$ cat src/rtl/trdb_trigger_unit.sv
// Address-match trigger feeding the trace control block: arms on request, starts after N
// start-address hits, stops on a stop-address hit, window expiry or disarm.
module trdb_trigger_unit #(
  parameter int unsigned XLEN  = 32,
  parameter int unsigned CNT_W = 16
) (
  input  logic             clk_i,
  input  logic             rst_ni,
  input  logic             arm_i,
  input  logic             disarm_i,
  input  logic [XLEN-1:0]  start_addr_i,
  input  logic [XLEN-1:0]  stop_addr_i,
  input  logic [CNT_W-1:0] hit_count_i,
  input  logic [CNT_W-1:0] window_len_i,
  input  logic             inst_valid_i,
  input  logic [XLEN-1:0]  iaddr_i,
  output logic             trace_req_on_o,
  output logic             trace_req_off_o,
  output logic [1:0]       state_o,
  output logic [CNT_W-1:0] hits_o
);

  typedef enum logic [1:0] {
    IDLE   = 2'd0,
    ARMED  = 2'd1,
    ACTIVE = 2'd2,
    DONE   = 2'd3
  } state_e;

  localparam logic [CNT_W-1:0] CNT_MAX = '1;
  localparam logic [CNT_W-1:0] CNT_ONE = {{(CNT_W-1){1'b0}}, 1'b1};

  state_e           state_q, state_d;
  logic [XLEN-1:0]  start_q, start_d;
  logic [XLEN-1:0]  stop_q, stop_d;
  logic [CNT_W-1:0] hit_cnt_q, hit_cnt_d;
  logic [CNT_W-1:0] win_len_q, win_len_d;
  logic [CNT_W-1:0] hits_q, hits_d;
  logic [CNT_W-1:0] win_q, win_d;
  logic             on_q, on_d;
  logic             off_q, off_d;

  logic             start_hit;
  logic             stop_hit;
  logic             arm_accept;
  logic [CNT_W-1:0] hits_inc;
  logic [CNT_W-1:0] win_inc;
  logic [CNT_W-1:0] hit_thresh;

  always_comb begin
    start_hit  = inst_valid_i && (iaddr_i == start_q);
    stop_hit   = inst_valid_i && (iaddr_i == stop_q);
    // disarm wins over arm, and an arm while tracing is dropped entirely
    arm_accept = arm_i && !disarm_i && (state_q != ACTIVE);
    hits_inc   = (hits_q == CNT_MAX) ? hits_q : hits_q + CNT_ONE;
    win_inc    = (win_q == CNT_MAX) ? win_q : win_q + CNT_ONE;
    hit_thresh = (hit_cnt_q == '0) ? CNT_ONE : hit_cnt_q;
  end

  always_comb begin
    state_d   = state_q;
    start_d   = start_q;
    stop_d    = stop_q;
    hit_cnt_d = hit_cnt_q;
    win_len_d = win_len_q;
    hits_d    = hits_q;
    win_d     = win_q;

    if (disarm_i) begin
      state_d = IDLE;
    end else if (arm_accept) begin
      start_d   = start_addr_i;
      stop_d    = stop_addr_i;
      hit_cnt_d = hit_count_i;
      win_len_d = window_len_i;
      hits_d    = '0;
      win_d     = '0;
      state_d   = ARMED;
    end else begin
      unique case (state_q)
        ARMED: begin
          if (start_hit) begin
            hits_d = hits_inc;
            if (hits_inc >= hit_thresh) begin
              state_d = ACTIVE;
              win_d   = '0;
            end
          end
        end
        ACTIVE: begin
          // the terminating instruction is still counted as traced
          if (inst_valid_i) begin
            win_d = win_inc;
            if (stop_hit || ((win_len_q != '0) && (win_inc == win_len_q))) begin
              state_d = DONE;
            end
          end
        end
        default: ;
      endcase
    end

    on_d  = (state_d == ACTIVE);
    off_d = (state_q == ACTIVE) && (state_d != ACTIVE);
  end

  always_ff @(posedge clk_i or negedge rst_ni) begin
    if (!rst_ni) begin
      state_q   <= IDLE;
      start_q   <= '0;
      stop_q    <= '0;
      hit_cnt_q <= '0;
      win_len_q <= '0;
      hits_q    <= '0;
      win_q     <= '0;
      on_q      <= 1'b0;
      off_q     <= 1'b0;
    end else begin
      state_q   <= state_d;
      start_q   <= start_d;
      stop_q    <= stop_d;
      hit_cnt_q <= hit_cnt_d;
      win_len_q <= win_len_d;
      hits_q    <= hits_d;
      win_q     <= win_d;
      on_q      <= on_d;
      off_q     <= off_d;
    end
  end

  assign trace_req_on_o  = on_q;
  assign trace_req_off_o = off_q;
  assign state_o         = state_q;
  assign hits_o          = hits_q;

endmodule

$ cat config.mk
export PLATFORM = asap7
export DESIGN_NAME = trdb_trigger_unit
export DESIGN_NICKNAME = d
export VERILOG_FILES = /design/src/rtl/trdb_trigger_unit.sv
export SDC_FILE = /design/constraint.sdc
export NUM_CORES = 1
export LEC_CHECK = 0
export BUFFER_PORTS_ARGS = -buffer_cell BUFx2_ASAP7_75t_R
export CELL_PAD_IN_SITES_DETAIL_PLACEMENT = 1
export CELL_PAD_IN_SITES_GLOBAL_PLACEMENT = 2
export CORE_MARGIN = 1
export CORE_UTILIZATION = 39
export CORNER = TC
export CTS_CLUSTER_DIAMETER = 50
export DETAILED_ROUTE_END_ITERATION = 12
export GPL_TIMING_DRIVEN = 0
export MAX_ROUTING_LAYER = M5
export PLACE_DENSITY = 0.91
export SETUP_SLACK_MARGIN = 5.0
export SYNTH_ARGS = -nofsm -noshare
export SYNTH_HDL_FRONTEND = slang
export SYNTH_SLANG_ARGS = --single-unit
$ cat constraint.sdc
# times in ps, capacitances in fF
create_clock -name clk_i -period 640 [get_ports clk_i]
set_input_delay 0 -clock clk_i [delete_from_list [all_inputs] [get_ports clk_i]]
set_output_delay 0 -clock clk_i [all_outputs]
set_load 2 [all_outputs]
==> results by group, run 1 <==
Worst hold path
  • Worst hold path class: input port to flip-flop

Drt
  • Wl on M2: 1.48 mm
  • M3 wire len: 2.36 mm
  • Via Count: 11975
  • Number of remaining DRC errors: 0
  • Post-Route WL: 4.37 mm
  • DRT Pass-1 Iters: 4
  • Number of routed nets with antenna violations: 0
  • Starting DRT DRC Count: 292
  • M4 wire length: 393 um
  • Vias per cell: 6.82
  • Routed WL per cell: 2.49 um

Setup path
  • CP required: 707 ps
  • Max FO, Critical Path: 10
  • Data arrival time of the worst path: 595 ps
  • WS Path Type: flip-flop to flip-flop
  • Setup crit start kind: flip-flop
  • Critical path endpoint category: flip-flop

Status
  • Status: finished, final reports clean

Layout
  • Multi-input logic area: 66.8 um2
  • Number of fill cells: 2419
  • # diodes: 0
  • Sequential Area: 50.0 um2
  • Share of layout cells above drive strength 1: 53.5%
  • Area growth, synth to finish: 48.8%
  • Number of nets in the layout: 1745

Synthesis
  • Synth Area per Inst: 0.143 um2
  • Top FF cell, synth: DFFASRHQNx1
  • Distinct cells, synth: 39
  • Synth Instances: 859
  • Simple-gate share of the synthesized area: 23.0%
  • Post-synthesis compound-gate area fraction: 21.4%
  • Adder-cell area share of the yosys netlist: 0.213%
  • Xor/xnor cell area share of the yosys netlist: 9.79%
  • Most frequent cell after synthesis: DFFASRHQNx1
  • Synthesized flop and latch total: 132
  • Synth Warn #: 1
  • Top cell type by total area after synthesis: DFFASRHQNx1
  • Share of the synthesized area in the top cell type: 40.7%
  • Seq/Total Area, Yosys: 40.7%
  • Synth cell count leaders: 132 x DFFASRHQNx1, 126 x AO21x1, 101 x NOR2x1
  • Synth top area cells: DFFASRHQNx1 41%, AO21x1 9.0%, XOR2x2 7.3%, NOR2x1 7.2%, OA21x2 2.7%
  • Largest family of logic cells by synthesized area: simple AND/OR/NAND/NOR gates
  • Ys async rst share: 100%
  • Synthesized cell area: 123 um2

CTS
  • CTS Buf Count: 17
  • Worst-Skew Late Latency: 88 ps
  • Max Buffers Root-to-Sink: 2
  • Root buf cell: BUFx4
  • Post-CTS Setup Inserts: 0
  • CTS sink cnt: 132
  • TritonCTS clock tree: built
  • Clock H-tree levels: 4
  • Clk slew on worst S/H paths: 17 ps

Power and ir drop
  • Leakage Power: 140 nW
  • Clock network fraction of design power: 34.9%
  • Max IR drop VDD: 1.91 mV
  • Cell Int Power: 0.472 mW
  • Seq pwr share: 33.9%
  • P_sw: 0.246 mW
  • Switching share of total power: 34.3%
  • Comb pwr share: 31.1%
  • PwrDens: 3920 nW/um2

Job
  • Max Cap Violations: 0

Timing
  • Relative slew slack: 39.0%
  • RSZ-0062 raised after global routing: no
  • Worst Hold Slack: 2.01 ps
  • Total Negative Setup Slacks: 0 ps
  • Final setup vio count: 0
  • Worst Skew: 6.41 ps
  • Max Freq: 1.90 GHz
  • Max Slew Vio Count: 0
  • Final hold violations: 0
  • Worst Max-Slew Pin Slew: 195 ps
  • Minimum clock period: 527 ps
  • Tcrit/Tclk final: 82.4%

Floorplan
  • Die width: 19.8 um
  • Core area: 311 um2
  • Starting Density: 39.6%
  • # rows: 65
  • Die height: 19.8 um
  • Die area: 390 um2
  • IO Pins: 153

Place
  • Number of buffers added on ports: 152
  • Post-DP HPWL: 2.61 mm
  • Gp weighted congestion: 0.654

Global routing
  • Total global-route track usage: 15.7%
  • Total global routing overflow: 0
  • First-pass GRT wire length: 5.79 mm
  • Vias in the first global route: 10635
  • Largest net degree at the start of global routing: 58
==> what timing repair did <==
action | CTS | global route
setup endpoints to repair | 0 | 0
resized for setup | 0 | 0
hold endpoints to repair | 181 | 99
hold buffers | 265 | 184
==> per-layer routing <==
layer,up-vias,track usage [%],part of all wire (%)
M7,-,-,0
M1,4398,-,-
M2,6701,25.7,34
M6,0,-,0
M4,109,3.58,9.0
M5,0,2.82,3.1
M3,767,26.3,54
==> power by group through the flow <==
stage          Clock (mW)  Combinational (mW)  Sequential, mW
2_1_floorplan           0               0.118           0.240
3_3_place_gp            0               0.152           0.246
3_5_place_dp            0               0.155           0.246
4_1_cts             0.250               0.195           0.242
5_1_grt             0.260               0.231           0.245
6_report            0.251               0.223           0.244
==> logic make-up after synthesis <==
family | Yosys count
and+or+nand+nor | 303
AOI/OAI and AO/OA | 248
DFF | 132
buffers and inverters | 98
xor gates and xnor gates | 75
adders and majority gates | 2
other | 1
==> sequential cells by signal, summed over array words and instances, names as in the netlist <==
register	cells
state_o	2
trace_req_off_o	1
hits_o	16
win_len_q	16
start_q	32
trace_req_on_o	1
stop_q	32
hit_cnt_q	16
win_q	16
==> worst max-delay path, stage by stage (launching register included) <==
cell and delay, ps:
DFFASRHQNx1 62, BUFx6f 27, OR5x1 65, NOR2x1 36
BUFx2 44, AND5x1 48, NOR3x1 18, OR4x1 36
OR3x1 29, OA211x2 38, OA21x2 36, BUFx6f 26
NAND2x1 12, OA21x2 24
==> cells in the final DEF (no fill, tap or decap), drive strengths merged, types with 4 or more instances in the layout <==
| cell type | n |
|---|---|
| AND3 | 20 |
| NAND2 | 31 |
| AOI22 | 6 |
| TIEHI | 132 |
| OR3 | 36 |
| OAI21 | 24 |
| OR4 | 16 |
| OA211 | 24 |
| AND2 | 27 |
| CKINVDC | 4 |
| AOI21 | 7 |
| OR2 | 17 |
| XOR2 | 56 |
| AO221 | 6 |
| INV | 62 |
| OR5 | 7 |
| OA21 | 33 |
| XNOR2 | 19 |
| AO21 | 126 |
| NOR3 | 6 |
| NOR2 | 101 |
| AND4 | 27 |
| BUF | 667 |
| DFFASRHQN | 132 |
| AND5 | 14 |
==> per-stage QoR <==
| step | cell area, um2 | setup slack (ps) | utilization [%] | std cells | total power [mW] |
|---|---|---|---|---|---|
| after global routing | 183 | 102 | 58.9 | 1755 | 0.736 |
| after detailed placement | 145 | 126 | 46.5 | 1274 | 0.401 |
| final | 183 | 113 | 58.9 | 1755 | 0.718 |
| after floorplan | 129 | 157 | - | 990 | 0.358 |
| after CTS | 170 | 117 | 54.6 | 1571 | 0.687 |
| after global placement | 144 | 128 | 46.2 | 1272 | 0.398 |
==> cell type report <==
cell class,instances,share of cell area (%)
clock buffer,18,1.94
sequential,132,27.3
inverter,52,1.24
tie,132,3.15
multi-input combinational,628,36.5
clock inverter,14,1.25
timing repair buffer,603,24.4
buffer,46,2.09
tap,130,2.07
==> final timing paths <==
check,endpoint,startpoint,slack (ps),depth (start not counted)
max,win_q[2],hits_o[0],113,13
min,hit_cnt_q[11],hit_count_i[11],2,6
max reg2reg,win_q[2],hits_o[0],113,13
min reg2reg,win_q[14],win_q[14],63,1
max in group asynchronous,win_len_q[0],rst_ni,466,7
min in group asynchronous,stop_q[12],rst_ni,3,5
No activity file was read; power rests on OpenSTA's default activity.
==> run 2: changes to the inputs <==
==> constraint.sdc (replaced) <==
# times in ps, capacitances in fF
create_clock -name clk_i -period 540 [get_ports clk_i]
set_input_delay 0 -clock clk_i [delete_from_list [all_inputs] [get_ports clk_i]]
set_output_delay 0 -clock clk_i [all_outputs]
set_load 2 [all_outputs]
==> results by group, run 2 (synthesized netlist as in run 1, its figures left out) <==
Layout
  • Registers with the most flip-flops: start_q (32), stop_q (32) (unchanged)
  • Final core occ: 58.9% (about the same)
  • Number of nets in the layout: 1745 (unchanged)
  • Multi-input logic area: 66.8 um2 (unchanged)
  • Most frequent cells in the layout: 634 x BUFx2, 132 x DFFASRHQNx1, 132 x TIEHIx1 (was 635 x BUFx2, 132 x DFFASRHQNx1, 132 x TIEHIx1)
  • Share of layout cells above drive strength 1: 53.5% (unchanged)
  • Area growth, synth to finish: 48.8% (about the same)
  • Most common cell after layout, fill and taps aside: BUFx2 (unchanged)
  • # diodes: 0 (unchanged)
  • Final Non-Filler Cells: 1755 (unchanged)
  • Number of fill cells: 2419 (unchanged)
  • Sequential Area: 50.0 um2 (unchanged)
  • Final instance area: 183 um2 (about the same)

Drt
  • Routed WL per cell: 2.49 um (unchanged)
  • Vias per cell: 6.82 (unchanged)
  • Starting DRT DRC Count: 292 (unchanged)
  • Post-Route WL: 4.37 mm (unchanged)
  • Number of remaining DRC errors: 0 (unchanged)
  • DRT Pass-1 Iters: 4 (unchanged)
  • Via Count: 11975 (unchanged)
  • Number of routed nets with antenna violations: 0 (unchanged)

Floorplan
  • IO Pins: 153 (unchanged)
  • Starting Density: 39.6% (unchanged)
  • Die width: 19.8 um (unchanged)
  • # rows: 65 (unchanged)
  • Die area: 390 um2 (unchanged)
  • Die height: 19.8 um (unchanged)
  • Core area: 311 um2 (unchanged)

Global routing
  • Total global routing overflow: 0 (unchanged)
  • Vias in the first global route: 10635 (unchanged)
  • First-pass GRT wire length: 5.79 mm (unchanged)
  • Largest net degree at the start of global routing: 58 (unchanged)
  • Total global-route track usage: 15.7% (unchanged)

Timing
  • Minimum clock period: 522 ps (was 527 ps)
  • Max Freq: 1.91 GHz (was 1.90 GHz)
  • Relative slew slack: 39.0% (unchanged)
  • Tcrit/Tclk final: 96.7% (was 82.4%)
  • Max Slew Vio Count: 0 (unchanged)
  • Final hold violations: 0 (unchanged)
  • Worst Skew: 6.41 ps (unchanged)
  • Final setup vio count: 0 (unchanged)
  • RSZ-0062 raised after global routing: no (unchanged)
  • Total Negative Setup Slacks: 0 ps (unchanged)
  • Worst Max-Slew Pin Slew: 195 ps (unchanged)

Power and ir drop
  • Total power: 0.851 mW (was 0.718 mW)
  • Leakage Power: 140 nW (about the same)
  • PwrDens: 4650 nW/um2 (was 3920 nW/um2)
  • Max IR drop VDD: 2.27 mV (was 1.91 mV)

CTS
  • Post-CTS Setup Inserts: 0 (unchanged)
  • Worst-Skew Late Latency: 88 ps (about the same)
  • Max Buffers Root-to-Sink: 2 (unchanged)
  • CTS sink cnt: 132 (unchanged)
  • CTS Buf Count: 17 (unchanged)
  • Clk slew on worst S/H paths: 17 ps (about the same)
  • Clock H-tree levels: 4 (unchanged)
  • TritonCTS clock tree: built (unchanged)
  • Root buf cell: BUFx4 (unchanged)

Setup path
  • WS Path Type: flip-flop to flip-flop (unchanged)
  • Data arrival time of the worst path: 590 ps (was 595 ps)
  • Setup crit start kind: flip-flop (unchanged)
  • Crit path cell chain: BUFx6f, OR5x1, BUFx3, OR3x1, AO32x1, OA211x2, AO21x1, OA211x2, OA211x2, OA21x2, BUFx6f, NAND2x1, OA21x2 (was BUFx6f, OR5x1, NOR2x1, BUFx2, AND5x1, NOR3x1, OR4x1, OR3x1, OA211x2, OA21x2, BUFx6f, NAND2x1, OA21x2)
  • Critical path endpoint category: flip-flop (unchanged)
  • Most frequent CP cell: OA211x2
  • Max stage delay cell, worst path: OR5x1 (unchanged)
  • Crit-path max cell delay: 65 ps (about the same)
  • Max FO, Critical Path: 10 (unchanged)
  • Reg2reg path depth: 13 (unchanged)
  • CP required: 607 ps (was 707 ps)

Place
  • Number of buffers added on ports: 152 (unchanged)
  • Gp weighted congestion: 0.654 (unchanged)
  • Placed insts: 1274 (unchanged)
  • Post-DP HPWL: 2.61 mm (unchanged)
  • Area after DPL: 145 um2 (unchanged)

Status
  • Status: finished, final reports clean (unchanged)

Worst hold path
  • Worst hold path class: input port to flip-flop (unchanged)
  • Hold Path Stages: 6 (unchanged)

Job
  • Max Cap Violations: 0 (unchanged)
-- run 2: changes by cell type in the layout (fill, tap and decap cells not counted) --
| cell | delta |
|---|---|
| BUFx2 | -1 |
| BUFx3 | +1 |
-- run 2: routing by layer --
metal  vias to the layer above  wire length, um  track usage [%]
M4                         109              393             3.58
M6                           0                0                -
M2                        6701             1480             25.7
M3                         767             2360             26.3
M1                        4398                -                -
M7                           -                0                -
M5                           0              135             2.82
-- run 2: report_power, final --
part	total [mW]	leakage, nW	switching [mW]	internal, mW
Clock	0.297	7.07	0.146	0.152
Combinational	0.265	111	0.107	0.158
Sequential	0.289	21.7	0.0391	0.250
Total	0.851	140	0.292	0.559
-- run 2: path summary, 6_finish.rpt --
kind | end | startpoint | slack (ps)
setup / recovery | win_q[2] | hits_o[0] | 18
hold / removal | hit_cnt_q[11] | hit_count_i[11] | 2
setup reg to reg | win_q[2] | hits_o[0] | 18
hold reg to reg | win_q[14] | win_q[14] | 63
max in group asynchronous | win_len_q[0] | rst_ni | 366
min in group asynchronous | stop_q[12] | rst_ni | 3
-- run 2: stage by stage --
| step | setup WS (ps) | hold slack (ps) |
|---|---|---|
| finish | 17.6 | 2.01 |
| global route | 7.73 | -0.857 |
| CTS | 17.4 | -53.1 |
| detailed placement | 26.3 | 19.7 |
| global placement | 27.5 | 24.4 |
| floorplan | 57.1 | -21.2 |
-- run 2: cell type report --
type | instances | area share, %
plain buffers | 46 | 2.10
tie cells | 132 | 3.15
well taps | 130 | 2.07
multi-input cells | 628 | 36.5
repair buffers | 603 | 24.4
flip-flops and latches | 132 | 27.3
clock buffers | 18 | 1.93
clock inverters | 14 | 1.25
inverters | 52 | 1.24
-- run 2: worst max-delay path, delay by kind of cell (launching register included) --
kind / cells / cell delay, ps
compound gates: 7 / 233
simple gates: 3 / 110
buf+inv: 3 / 90
flops: 1 / 62
-- run 2: what timing repair did --
| action | in CTS | in global routing |
|---|---|---|
| hold buffers | 265 | 184 |
| setup endpoints to repair | 0 | 4 |
| endpoints found under the hold margin | 181 | 99 |
| resized for setup | 0 | 1 |
==> run 3: changes to the inputs <==
--- a/config.mk
+++ b/config.mk
@@ -14,6 +14,7 @@
 export CTS_CLUSTER_DIAMETER = 50
 export DETAILED_ROUTE_END_ITERATION = 12
 export GPL_TIMING_DRIVEN = 0
+export HOLD_SLACK_MARGIN = 5.0
 export MAX_ROUTING_LAYER = M5
 export PLACE_DENSITY = 0.91
 export SETUP_SLACK_MARGIN = 5.0
==> constraint.sdc (replaced) <==
# times in ps, capacitances in fF
create_clock -name clk_i -period 540 [get_ports clk_i]
set_input_delay 27 -clock clk_i [delete_from_list [all_inputs] [get_ports clk_i]]
set_output_delay 27 -clock clk_i [all_outputs]
set_load 2 [all_outputs]
==> results by group, run 3 (synthesized netlist as in run 1, its figures left out) <==
CTS
  • CTS Buf Count: 17 (unchanged)
  • Clk slew on worst S/H paths: 21 ps (was 17 ps)
  • TritonCTS clock tree: built (unchanged)
  • Max Buffers Root-to-Sink: 2 (unchanged)
  • Worst-Skew Late Latency: 88 ps (about the same)
  • CTS sink cnt: 132 (unchanged)
  • Root buf cell: BUFx4 (unchanged)
  • Post-CTS Setup Inserts: 0 (unchanged)
  • Clock H-tree levels: 4 (unchanged)

Layout
  • Most common cell after layout, fill and taps aside: BUFx2 (unchanged)
  • Number of fill cells: 2307 (was 2419)
  • Final instance area: 171 um2 (was 183 um2)
  • Number of nets in the layout: 1582 (was 1745)
  • Most frequent cells in the layout: 471 x BUFx2, 132 x DFFASRHQNx1, 132 x TIEHIx1 (was 634 x BUFx2, 132 x DFFASRHQNx1, 132 x TIEHIx1)
  • Area growth, synth to finish: 39.2% (was 48.8%)
  • # diodes: 0 (unchanged)
  • Registers with the most flip-flops: start_q (32), stop_q (32) (unchanged)
  • Share of layout cells above drive strength 1: 48.4% (was 53.5%)

Drt
  • Number of routed nets with antenna violations: 0 (unchanged)
  • Vias per cell: 6.93 (was 6.82)
  • DRT Pass-1 Iters: 4 (unchanged)
  • Starting DRT DRC Count: 282 (was 292)
  • Number of remaining DRC errors: 0 (unchanged)
  • Routed WL per cell: 2.44 um (was 2.49 um)
  • Post-Route WL: 3.88 mm (was 4.37 mm)
  • Via Count: 11029 (was 11975)

Worst hold path
  • Worst hold path class: input port to flip-flop (unchanged)

Timing
  • Setup WS post-layout: 16.0 ps (was 17.6 ps)
  • Worst Skew: 7.33 ps (was 6.41 ps)
  • Final hold violations: 0 (unchanged)
  • Relative slew slack: 43.2% (was 39.0%)
  • Tcrit/Tclk final: 97.0% (was 96.7%)
  • Total Negative Setup Slacks: 0 ps (unchanged)
  • Minimum clock period: 524 ps (was 522 ps)
  • Final setup vio count: 0 (unchanged)
  • Max Slew Vio Count: 0 (unchanged)
  • RSZ-0062 raised after global routing: no (unchanged)
  • Worst Hold Slack: 8.40 ps (was 2.01 ps)
  • Worst Max-Slew Pin Slew: 182 ps (was 195 ps)
  • Max Freq: 1.91 GHz (about the same)

Floorplan
  • # rows: 65 (unchanged)
  • IO Pins: 153 (unchanged)
  • Die height: 19.8 um (unchanged)
  • Starting Density: 39.6% (unchanged)
  • Die width: 19.8 um (unchanged)
  • Core area: 311 um2 (unchanged)
  • Die area: 390 um2 (unchanged)

Setup path
  • Most frequent CP cell: OA211x2 (unchanged)
  • Max stage delay cell, worst path: OR5x1 (unchanged)
  • Max FO, Critical Path: 10 (unchanged)
  • WS Path Type: flip-flop to flip-flop (unchanged)
  • Setup crit start kind: flip-flop (unchanged)
  • CP required: 607 ps (about the same)
  • Crit-path max cell delay: 66 ps (was 65 ps)
  • Data arrival time of the worst path: 591 ps (was 590 ps)
  • Critical path endpoint category: flip-flop (unchanged)
  • Crit path cell chain: BUFx6f, OR5x1, BUFx3, OR3x1, AO32x1, OA211x2, AO21x1, OA211x2, OA211x2, OA21x2, BUFx6f, NAND2x1, OA21x2 (unchanged)

Global routing
  • Vias in the first global route: 10638 (was 10635)
  • First-pass GRT wire length: 5.80 mm (was 5.79 mm)
  • Total global routing overflow: 0 (unchanged)
  • Total global-route track usage: 15.7% (about the same)
  • Largest net degree at the start of global routing: 58 (unchanged)

Power and ir drop
  • Clock network fraction of design power: 36.0% (was 34.9%)
  • Leakage Power: 128 nW (was 140 nW)
  • PwrDens: 4810 nW/um2 (was 4650 nW/um2)
  • Switching share of total power: 34.1% (was 34.3%)
  • Seq pwr share: 35.0% (was 33.9%)
  • Max IR drop VDD: 2.14 mV (was 2.27 mV)
  • Total power: 0.824 mW (was 0.851 mW)
  • P_sw: 0.281 mW (was 0.292 mW)
  • Comb pwr share: 29.0% (was 31.1%)
  • Cell Int Power: 0.542 mW (was 0.559 mW)

Place
  • Post-DP HPWL: 2.61 mm (unchanged)
  • Gp weighted congestion: 0.654 (unchanged)
  • Pre-CTS WS: 26.3 ps (unchanged)
  • Number of buffers added on ports: 152 (unchanged)
  • Area after DPL: 145 um2 (unchanged)

Job
  • Max Cap Violations: 0 (unchanged)

Status
  • Status: finished, final reports clean (unchanged)
## run 3: worst paths after layout
| check | end | start | slack [ps] | depth (start not counted) |
|---|---|---|---|---|
| min in group asynchronous | stop_q[11] | rst_ni | 23 | 6 |
| worst min-delay path | stop_q[15] | stop_addr_i[15] | 8 | 5 |
| worst max register to register | win_q[1] | hits_o[0] | 16 | 13 |
| worst max-delay path | win_q[1] | hits_o[0] | 16 | 13 |
| worst min register to register | win_q[14] | win_q[14] | 63 | 1 |
| max in group asynchronous | start_q[24] | rst_ni | 435 | 6 |
## run 3: layer usage
metal,wire length (um),GRT usage [%],vias up
M1,-,-,4072
M2,1390,25.7,6197
M3,2030,26.2,661
M4,345,3.61,99
M5,114,2.82,0
M6,0,-,0
M7,0,-,-
## run 3: layout make-up
class                           count  area [um2]  area share, %
Multi-Input combinational cell    628        66.8           39.0
Inverter                           52        2.27           1.33
Timing Repair Buffer              440        32.8           19.2
Clock buffer                       18        3.54           2.07
Buffer                             46        3.85           2.25
Sequential cell                   132        50.0           29.2
Tie cell                          132        5.77           3.37
Tap cell                          130        3.79           2.21
Clock inverter                     14        2.29           1.34
## run 3: per-stage QoR
step / std cells / util, %
finish: 1592 / 55.1
global route: 1592 / 55.1
CTS: 1569 / 54.5
detailed placement: 1274 / 46.5
global placement: 1272 / 46.2
floorplan: 990 / -
## run 3: critical path: cells and delay by family (launching register included)
kind	cells	cell delay (ps)
AOI/OAI and AO/OA	7	234
and+or+nand+nor	3	111
DFF	1	62
buffers and inverters	3	90
## run 3: timing repair
item,in CTS,in global routing
endpoints found under the setup margin,0,4
gates resized for setup,0,1
hold buffers,263,23
endpoints found under the hold margin,137,16
## run 3: power groups by stage
stage / Combinational, mW / Sequential, mW / Clock, mW
final: 0.239 / 0.288 / 0.297
after global routing: 0.248 / 0.290 / 0.309
after CTS: 0.231 / 0.287 / 0.296
after detailed placement: 0.184 / 0.291 / 0
after global placement: 0.180 / 0.291 / 0
after floorplan: 0.139 / 0.284 / 0
